File: src/rtl/rr_packet_arbiter.sv
// Packet-aware round-robin arbiter for one router output port.
// A grant is held from selection until end-of-frame or a timeout.
module rr_packet_arbiter #(
  parameter int N           = 16,
  parameter int START_TMO   = 8,
  parameter int MAX_PKT_CYC = 64
) (
  input  logic                 clock,
  input  logic                 reset_n,
  input  logic [N-1:0]         request,
  input  logic [N-1:0]         frame_n,
  output logic [N-1:0]         grant,
  output logic [$clog2(N)-1:0] grant_id,
  output logic                 busy,
  output logic                 tmo_err
);

  localparam int IW   = $clog2(N);
  localparam int CMAX = (START_TMO > MAX_PKT_CYC) ?
                        START_TMO : MAX_PKT_CYC;
  localparam int CW   = (CMAX > 1) ? $clog2(CMAX) : 1;

  localparam logic [CW-1:0] SOF_LAST = CW'(START_TMO - 1);
  localparam logic [CW-1:0] PKT_LAST = CW'(MAX_PKT_CYC - 1);
  localparam logic [IW-1:0] ID_LAST  = IW'(N - 1);

  typedef enum logic [1:0] {
    S_IDLE,
    S_WAIT_SOF,
    S_BUSY
  } state_e;

  state_e        state_q, state_d;
  logic [N-1:0]  grant_q, grant_d;
  logic [IW-1:0] id_q, id_d;
  logic          busy_q, busy_d;
  logic          tmo_q, tmo_d;
  logic [IW-1:0] ptr_q, ptr_d;
  logic [CW-1:0] cnt_q, cnt_d;

  logic [IW-1:0] win;
  logic [IW-1:0] ptr_nxt;
  logic          rel;

  // First requester at or after base, wrapping past N-1.
  function automatic logic [IW-1:0] rr_pick(
    input logic [N-1:0]  req,
    input logic [IW-1:0] base
  );
    logic [IW-1:0] res;
    logic [IW-1:0] sel;
    logic          hit;
    int            idx;
    res = base;
    hit = 1'b0;
    for (int i = 0; i < N; i++) begin
      idx = int'(base) + i;
      if (idx >= N) idx = idx - N;
      sel = IW'(idx);
      if (!hit && req[sel]) begin
        hit = 1'b1;
        res = sel;
      end
    end
    return res;
  endfunction

  assign win     = rr_pick(request, ptr_q);
  assign ptr_nxt = (id_q == ID_LAST) ? '0 : id_q + IW'(1);

  always_comb begin
    state_d = state_q;
    grant_d = grant_q;
    id_d    = id_q;
    busy_d  = busy_q;
    tmo_d   = 1'b0;
    ptr_d   = ptr_q;
    cnt_d   = cnt_q;
    rel     = 1'b0;

    unique case (state_q)
      S_IDLE: begin
        if (|request) begin
          grant_d      = '0;
          grant_d[win] = 1'b1;
          id_d         = win;
          busy_d       = 1'b1;
          cnt_d        = '0;
          state_d      = S_WAIT_SOF;
        end
      end
      S_WAIT_SOF: begin
        if (!frame_n[id_q]) begin
          state_d = S_BUSY;
          cnt_d   = '0;
        end else if (!request[id_q]) begin
          rel = 1'b1;
        end else if (cnt_q == SOF_LAST) begin
          rel   = 1'b1;
          tmo_d = 1'b1;
        end else begin
          cnt_d = cnt_q + CW'(1);
        end
      end
      S_BUSY: begin
        if (frame_n[id_q]) begin
          rel = 1'b1;
        end else if (cnt_q == PKT_LAST) begin
          rel   = 1'b1;
          tmo_d = 1'b1;
        end else begin
          cnt_d = cnt_q + CW'(1);
        end
      end
      default: begin
        state_d = S_IDLE;
        grant_d = '0;
        id_d    = '0;
        busy_d  = 1'b0;
      end
    endcase

    // Release also rotates priority past the port just served.
    if (rel) begin
      grant_d = '0;
      id_d    = '0;
      busy_d  = 1'b0;
      ptr_d   = ptr_nxt;
      cnt_d   = '0;
      state_d = S_IDLE;
    end
  end

  always_ff @(posedge clock or negedge reset_n) begin
    if (!reset_n) begin
      state_q <= S_IDLE;
      grant_q <= '0;
      id_q    <= '0;
      busy_q  <= 1'b0;
      tmo_q   <= 1'b0;
      ptr_q   <= '0;
      cnt_q   <= '0;
    end else begin
      state_q <= state_d;
      grant_q <= grant_d;
      id_q    <= id_d;
      busy_q  <= busy_d;
      tmo_q   <= tmo_d;
      ptr_q   <= ptr_d;
      cnt_q   <= cnt_d;
    end
  end

  assign grant    = grant_q;
  assign grant_id = id_q;
  assign busy     = busy_q;
  assign tmo_err  = tmo_q;

endmodule

File: config.mk
export PLATFORM = asap7
export DESIGN_NAME = rr_packet_arbiter
export DESIGN_NICKNAME = d
export VERILOG_FILES = /design/src/rtl/rr_packet_arbiter.sv
export SDC_FILE = /design/constraint.sdc
export NUM_CORES = 1
export LEC_CHECK = 0
export ABC_AREA = 1
export BUFFER_PORTS_ARGS = -buffer_cell BUFx2_ASAP7_75t_R
export CORE_MARGIN = 1
export CORE_UTILIZATION = 40
export CORNER = TC
export DETAILED_ROUTE_END_ITERATION = 10
export PLACE_DENSITY = 0.6
export SETUP_SLACK_MARGIN = 40.0
export SKIP_CTS_REPAIR_TIMING = 1
export SYNTH_ARGS = -nofsm -noshare
export SYNTH_HDL_FRONTEND = slang
export SYNTH_SLANG_ARGS = --single-unit
File: constraint.sdc
# times in ps, capacitances in fF
create_clock -name clock -period 1192 [get_ports clock]
set_input_delay 238.4 -clock clock [delete_from_list [all_inputs] [get_ports clock]]
set_output_delay 238.4 -clock clock [all_outputs]
set_load 0.5 [all_outputs]
==> results of run 1 <==
[cells in the mapped netlist (all sizes together)]
cell type  count  area (sq um)
NAND3         14          2.64
INV          113          5.19
AO32           5         0.583
OA211          1         0.117
NOR2          83          7.44
OAI21         83          9.68
DFFASRHQN     34          12.9
AOI211         1         0.175
AO22           3         0.394
BUF           19          2.42
AOI22          1         0.146
NAND2         64          6.18
AND3          20          1.75
AO221          6         0.875
OA21          39          3.98
NOR3           8          1.81
OR4            2         0.204
OR3            6         0.525
XOR2          14          2.25
AOI21         41          4.78
OAI22          3         0.437
TIEHI          1        0.0437
AO21          38          3.32
XNOR2          1         0.160
AND5           3         0.350
AND4           3         0.306
AND2          32          2.86
[layer usage]
layer	wire length, um	GRT usage	share of wire	vias to the layer above
M7	0	0	0	-
M6	0	0	0	0
M5	30	0.0103	0.019	0
M4	115	0.0174	0.073	44
M3	808	0.177	0.52	253
M2	613	0.193	0.39	2966
M1	-	-	-	2213
[final cells by class]
type | instances | area, sq um
clock inverter | 2 | 0.146
tap | 98 | 2.86
fill | 928 | 98.2
clock buffer | 6 | 0.685
sequential | 34 | 12.9
multi-input combinational | 471 | 51.0
timing repair buffer | 56 | 4.10
inverter | 113 | 5.19
tie | 34 | 1.49
[through the flow]
| step | hold slack (ps) | worst slack [ps] | instances | utilization |
|---|---|---|---|---|
| floorplan | 67.5 | 500 | 671 | - |
| global placement | 70.2 | 427 | 806 | 0.439 |
| detailed placement | 71.6 | 423 | 806 | 0.439 |
| CTS | 71.3 | 427 | 814 | 0.444 |
| global route | 72.8 | 392 | 814 | 0.444 |
| finish | 71.3 | 428 | 814 | 0.444 |
[cell families after synthesis]
family,synth area share
DFF,0.180
AOI/OAI and AO/OA,0.343
and+or+nand+nor,0.336
buffers and inverters,0.106
other,0.000612
xor gates and xnor gates,0.0336
[registers in the layout, indices dropped and copies added (netlist names)]
| name | cells |
|---|---|
| ptr_q | 4 |
| tmo_err | 1 |
| grant | 16 |
| busy | 1 |
| grant_id | 4 |
| state_q | 2 |
| cnt_q | 6 |
[critical path, delay by kind of cell, from the launching register on]
kind	cells	cell delay, ps
flops	1	141
compound gates	8	189
simple gates	8	233
buf+inv	6	169
[worst max-delay path by stage]
stage                     slack [ps]  endpoint       start
final                            428  grant[6]    ptr_q[1]
after global routing             392  grant[6]    ptr_q[1]
after CTS                        427  grant[6]    ptr_q[1]
after detailed placement         423  grant[5]    ptr_q[1]
after global placement           427  grant[5]    ptr_q[1]
after floorplan                  500  grant[0]  request[0]
==> reports/metrics.csv, run 1 <==
metric,value,unit
synthesis-stage register bit count,34,
global route overflow,0,
DR iter-0 viols,119,
buffer depth of the longest clock path,2,
Die Width,15.4,um
status,finished clean,
number of vias per cell,6.73,
Placed Instance Area,77.5,sq um
"Arr. time, crit path",801,ps
"Slew Viols, Final",0,
starting density of the core,0.405,
Slew headroom,0.312,
"Seq/Total Area, Yosys",0.180,
critical path's slowest cell,DFFASRHQNx1,
Final Instance Area,78.3,sq um
post-route clock period utilization,0.641,
global-route wire length before repair,2520,um
fraction of layout cells with a size suffix above 1,0.250,
crit-path most repeated cell,OAI21x1,
hold path startpoint,grant[5],
Worst Hold End,grant[5],
WS Path Type,register to register,
Die Footprint,236,sq um
DRC,0,
Die Ht,15.4,um
number of global-route vias before repair,5195,
Layout Nets,749,
diode count,0,
"Max FO, Critical Path",15,
"Cell Area, Synth",71.5,sq um
post-synthesis cell count,638,
largest net degree at the start of global routing,35,
Num CTS Buffers,5,
Worst Setup End Kind,register,
Row Count,49,
vias,5476,
Routed wire per std cell,1.93,um
RePlAce Congestion,0.569,
I/O pins,56,
Port Buffers,55,
RR Startpoint,ptr_q[1],
RSZ-0062 raised after global routing,no,
required time of the critical path,1228,ps
total track usage,0.0828,
clk root buf,BUFx4,
final wirelength,1570,um
CTS tree,built,
hold depth,3,
Clock transition at path regs,22,ps
Core Area,176,sq um
worst reg-to-reg setup slack,428,ps
DP HPWL,1330,um
post-route ant nets,0,
Startpoint Class,register,
Hold Path Class,register to register,
Tmin final,764,ps
Setup TNS Final,0,ps
# setup viols final,0,
most frequent cells in the layout,"105 x INVx1, 83 x OAI21x1, 80 x NOR2x1",
Max stage delay on crit path,141,ps
clock sinks,34,
Max Freq,1310,MHz
CTS HTree Levels,2,
Avg Inst Size Synth,0.112,sq um
Worst Skew,3.32,ps
worst skew pair latency,55,ps
DR pass1 iterations,4,
final hold vios,0,
worst-path cell chain,"INVx2, OA21x2, INVx1, AND2x2, INVx2, AOI21x1, OAI21x1, NAND2x1, INVx1, NAND3x2, NOR3x2, NAND3x2, NOR3x2, NAND3x2, NOR2x2, INVx3, OAI21x1, INVx1, AOI21x1, OAI21x1, OAI21x1, OAI21x1",
synth warn,1,
Max-Cap Viols,0,
Worst-Margin Slew,220,ps
Crit Reg-Reg Endpoint,grant[6],
FF-to-FF path depth,22,
"leading cell type in the layout, fill and taps excluded",INVx1,
Netlist cell types,40,
Synth-to-Final Area Change,9.52,%
Power of run 1 is left out: the tool's default activity adds up to more than one toggle a clock period on the data nets, which glitch-free logic cannot reach.
==> run 2, diff against run 1 <==
==> constraint.sdc (replaced) <==
# times in ps, capacitances in fF
create_clock -name clock -period 765 [get_ports clock]
set_input_delay 153 -clock clock [delete_from_list [all_inputs] [get_ports clock]]
set_output_delay 153 -clock clock [all_outputs]
set_load 0.5 [all_outputs]
==> reports/metrics.csv, run 2 (same netlist as run 1, synthesis figures left out) <==
metric,value,unit
status,finished clean,
fill count,947,
required time of the critical path,801,ps
Die Width,15.4,um
number of global-route vias before repair,5355,
worst skew pair latency,54,ps
critical path's slowest cell,DFFASRHQNx1,
Row Count,49,
clk root buf,BUFx4,
Max-Cap Viols,0,
worst reg-to-reg setup slack,84,ps
CTS tree,built,
Max stage delay on crit path,92,ps
post-route clock period utilization,0.891,
Clock transition at path regs,20,ps
Num CTS Buffers,5,
RePlAce Congestion,0.575,
"leading cell type in the layout, fill and taps excluded",INVx1,
Die Ht,15.4,um
Die Footprint,236,sq um
hold path startpoint,busy,
DR pass1 iterations,4,
fraction of layout cells with a size suffix above 1,0.256,
RSZ-0062 raised after global routing,no,
DR iter-0 viols,129,
post-route ant nets,0,
total track usage,0.0863,
Port Buffers,55,
final hold vios,0,
number of vias per cell,6.92,
"Max FO, Critical Path",11,
# setup viols final,0,
Routed wire per std cell,2.01,um
FF-to-FF path depth,21,
starting density of the core,0.405,
largest net degree at the start of global routing,35,
Worst Hold End,busy,
Setup TNS Final,0,ps
Max Freq,1470,MHz
DRC,0,
CTS HTree Levels,2,
worst-path cell chain,"BUFx3, XOR2x2, AND2x2, NOR2x1, NOR2x1, OAI21x1, NAND2x1, INVx1, NAND3x2, NOR3x2, NAND3x2, NOR3x2, NAND3x2, NOR2x2, NAND2x1, NAND2x1, INVx1, OAI21x1, AOI21x1, OAI21x1, OAI21x1",
Synth-to-Final Area Change,10.3,%
DP HPWL,1410,um
Hold Path Class,register to register,
WS Path Type,register to register,
"Slew Viols, Final",0,
Worst Setup End Kind,register,
RR Startpoint,ptr_q[1],
max FFs per register,16,
final wirelength,1650,um
Startpoint Class,register,
Worst Skew,3.21,ps
Crit Reg-Reg Endpoint,grant[3],
crit-path most repeated cell,OAI21x1,
global route overflow,0,
I/O pins,56,
Core Area,176,sq um
buffer depth of the longest clock path,2,
Tmin final,681,ps
Layout Nets,756,
diode count,0,
"Arr. time, crit path",718,ps
most frequent cells in the layout,"105 x INVx1, 83 x OAI21x1, 80 x NOR2x1",
clock sinks,34,
hold depth,2,
global-route wire length before repair,2620,um
Worst-Margin Slew,151,ps
vias,5676,
Slew headroom,0.530,
## run 2: how the worst max path moves through the flow
stage	startpoint	to	depth (start not counted)
final	ptr_q[1]	grant[3]	21
after global routing	ptr_q[1]	grant[7]	21
after CTS	ptr_q[1]	grant[4]	21
after detailed placement	ptr_q[1]	grant[4]	21
after global placement	request[13]	grant[11]	22
after floorplan	request[0]	grant[0]	21
## run 2: critical path, delay by kind of cell, from the launching register on
family	cells	cell delay [ps]
XOR/XNOR	1	70
flip-flops	1	92
AO/OA/AOI/OAI	5	96
AND/OR/NAND/NOR	12	301
buffers and inverters	3	93
## run 2: layer usage
layer,track usage,vias to the layer above,wire length [um]
M1,-,2226,-
M2,0.209,3127,653
M3,0.179,282,832
M4,0.0158,41,126
M5,0.0120,0,33
M6,0,0,0
M7,0,-,0
## run 2: layout make-up
| type | count | area, sq um | share of cell area |
|---|---|---|---|
| Timing Repair Buffer | 63 | 4.71 | 0.0597 |
| Sequential cell | 34 | 12.9 | 0.163 |
| Multi-Input combinational cell | 471 | 51.0 | 0.646 |
| Clock inverter | 1 | 0.0729 | 0.000925 |
| Inverter | 113 | 5.19 | 0.0658 |
| Tie cell | 34 | 1.49 | 0.0189 |
| Tap cell | 98 | 2.86 | 0.0362 |
| Clock buffer | 6 | 0.685 | 0.00869 |
## run 2: stage by stage
| stage | hold slack [ps] | instance area, sq um | cells | setup slack, ps | utilization |
|---|---|---|---|---|---|
| global placement | 70.3 | 78.1 | 813 | 95.1 | 0.443 |
| global route | 72.3 | 78.8 | 820 | 56.3 | 0.447 |
| CTS | 70.1 | 78.8 | 820 | 86.9 | 0.447 |
| floorplan | 67.5 | 72.9 | 671 | 158 | - |
| finish | 69.6 | 78.8 | 820 | 83.7 | 0.447 |
| detailed placement | 70.1 | 78.1 | 813 | 82.2 | 0.443 |
Power of run 2 is left out for the same reason.
==> run 3, diff against run 2 <==
--- a/config.mk
+++ b/config.mk
@@ -5,7 +5,6 @@
 export SDC_FILE = /design/constraint.sdc
 export NUM_CORES = 1
 export LEC_CHECK = 0
-export ABC_AREA = 1
 export BUFFER_PORTS_ARGS = -buffer_cell BUFx2_ASAP7_75t_R
 export CORE_MARGIN = 1
 export CORE_UTILIZATION = 40
==> reports/metrics.csv, run 3 <==
metric,value,unit
DR pass1 iterations,4,
required time of the critical path,802,ps
diode count,0,
Core Area,156,sq um
"Slew Viols, Final",0,
post-route ant nets,0,
post-synthesis cell count,554,
top cell type by total area after synthesis,DFFASRHQNx1,
DRC,0,
Tmin final,704,ps
Worst Skew,3.71,ps
WS Path Type,register to register,
"Seq/Total Area, Yosys",0.202,
fraction of layout cells with a size suffix above 1,0.359,
Hold Path Class,register to register,
Die Footprint,214,sq um
Avg Inst Size Synth,0.115,sq um
Max-Cap Viols,0,
CTS tree,built,
worst skew pair latency,56,ps
Synth-to-Final Area Change,11.5,%
starting density of the core,0.409,
"Cell Area, Synth",63.9,sq um
final wirelength,1570,um
"count leader, synth",INVx1,
ys flop type,DFFASRHQNx1,
I/O pins,56,
post-route clock period utilization,0.920,
"Arr. time, crit path",741,ps
Num CTS Buffers,5,
Slew headroom,0.418,
Clock transition at path regs,23,ps
Startpoint Class,register,
"Max FO, Critical Path",30,
Netlist cell types,45,
Worst-Margin Slew,186,ps
vias,5616,
Setup TNS Final,0,ps
global-route wire length before repair,2460,um
ranking of synthesized cells by area,"DFFASRHQNx1 20%, OA211x2 9.3%, NAND2x1 7.1%",
Port Buffers,55,
Row Count,46,
buffer depth of the longest clock path,2,
asr flop ratio synth,1.00,
number of global-route vias before repair,5017,
Place WS,72.3,ps
# setup viols final,0,
M4 WL,137,um
most frequent cells after synthesis,"70 x INVx1, 52 x NAND2x1, 51 x OA211x2",
status,finished clean,
Die Ht,14.6,um
most frequent cells in the layout,"70 x INVx1, 55 x BUFx2, 52 x NAND2x1",
global route overflow,0,
"leading cell type in the layout, fill and taps excluded",INVx1,
Max Freq,1420,MHz
Yosys top cell area share,0.202,
DP HPWL,1290,um
synthesis-stage register bit count,34,
clock sinks,34,
RSZ-0062 raised after global routing,no,
final hold vios,0,
Routed wire per std cell,2.17,um
total track usage,0.0881,
M2 wire length,626,um
max FFs per register,16,
clk root buf,BUFx4,
synth warn,1,
largest net degree at the start of global routing,35,
final worst setup slack,61.4,ps
number of vias per cell,7.75,
DR iter-0 viols,127,
DR top layer,M5,
CTS HTree Levels,2,
M3 wire len,782,um
RePlAce Congestion,0.596,
Layout Nets,666,
fill count,859,
Die Width,14.6,um
Worst Setup End Kind,register,
## run 3: changes by cell type in the layout (fill, tap and decap cells not counted), moves of 10 or more
cell and change:
INVx1 -35, OR2x2 +10, AOI21x1 -36, NAND2x2 -10
XOR2x2 -10, OR3x1 +42, NOR2x1 -70, XNOR2x2 +12
OA211x2 +50, OAI21x1 -60, AO32x1 +14
## run 3: cell type report
type / count / area [sq um] / area share
Multi-Input combinational cell: 424 / 45.3 / 0.636
Sequential cell: 34 / 12.9 / 0.181
Timing Repair Buffer: 63 / 4.83 / 0.0678
Inverter: 70 / 3.06 / 0.0430
Tap cell: 92 / 2.68 / 0.0377
Tie cell: 34 / 1.49 / 0.0209
Clock buffer: 7 / 0.889 / 0.0125
Clock inverter: 1 / 0.0875 / 0.00123
## run 3: through the flow
stage	hold slack [ps]	utilization	instances	area, sq um
after floorplan	67.2	-	587	65.3
after global placement	68.3	0.449	717	70.2
after detailed placement	68.6	0.449	717	70.2
after CTS	68.1	0.456	725	71.2
after global routing	69.8	0.456	725	71.2
final	67.9	0.456	725	71.2
## run 3: layer usage
| layer | track usage | vias to the layer above |
|---|---|---|
| M6 | 0 | 0 |
| M5 | 0.0101 | 0 |
| M2 | 0.209 | 3139 |
| M4 | 0.0240 | 37 |
| M1 | - | 2142 |
| M3 | 0.182 | 298 |
| M7 | 0 | - |
## run 3: logic make-up after synthesis
group                     after synthesis  share of synthesized area
other                                   1                   0.000685
buffers and inverters                  95                     0.0884
and+or+nand+nor                       193                      0.285
DFF                                    34                      0.202
xor gates and xnor gates               19                     0.0482
AOI/OAI and AO/OA                     212                      0.376
## run 3: worst max-delay path: stages (launching register included)
cell	delay, ps
DFFASRHQNx1	126
BUFx6f	52
NAND2x1	19
OA211x2	45
OR4x1	50
AND3x1	27
OA211x2	48
AND3x1	45
AND3x1	48
AND3x4	41
AND3x2	22
OR5x1	57
XNOR2x1	25
AND3x2	39
AO32x1	26
## run 3: worst paths after layout
path | slack, ps | endpoint | from | cells after the start
max | 61 | grant[11] | ptr_q[1] | 14
min | 68 | grant[5] | grant[5] | 2
max reg2reg | 61 | grant[11] | ptr_q[1] | 14
min reg2reg | 68 | grant[5] | grant[5] | 2
max in group asynchronous | 611 | cnt_q[2] | reset_n | 1
min in group asynchronous | 118 | grant[1] | reset_n | 1
Power of run 3 is left out for the same reason.
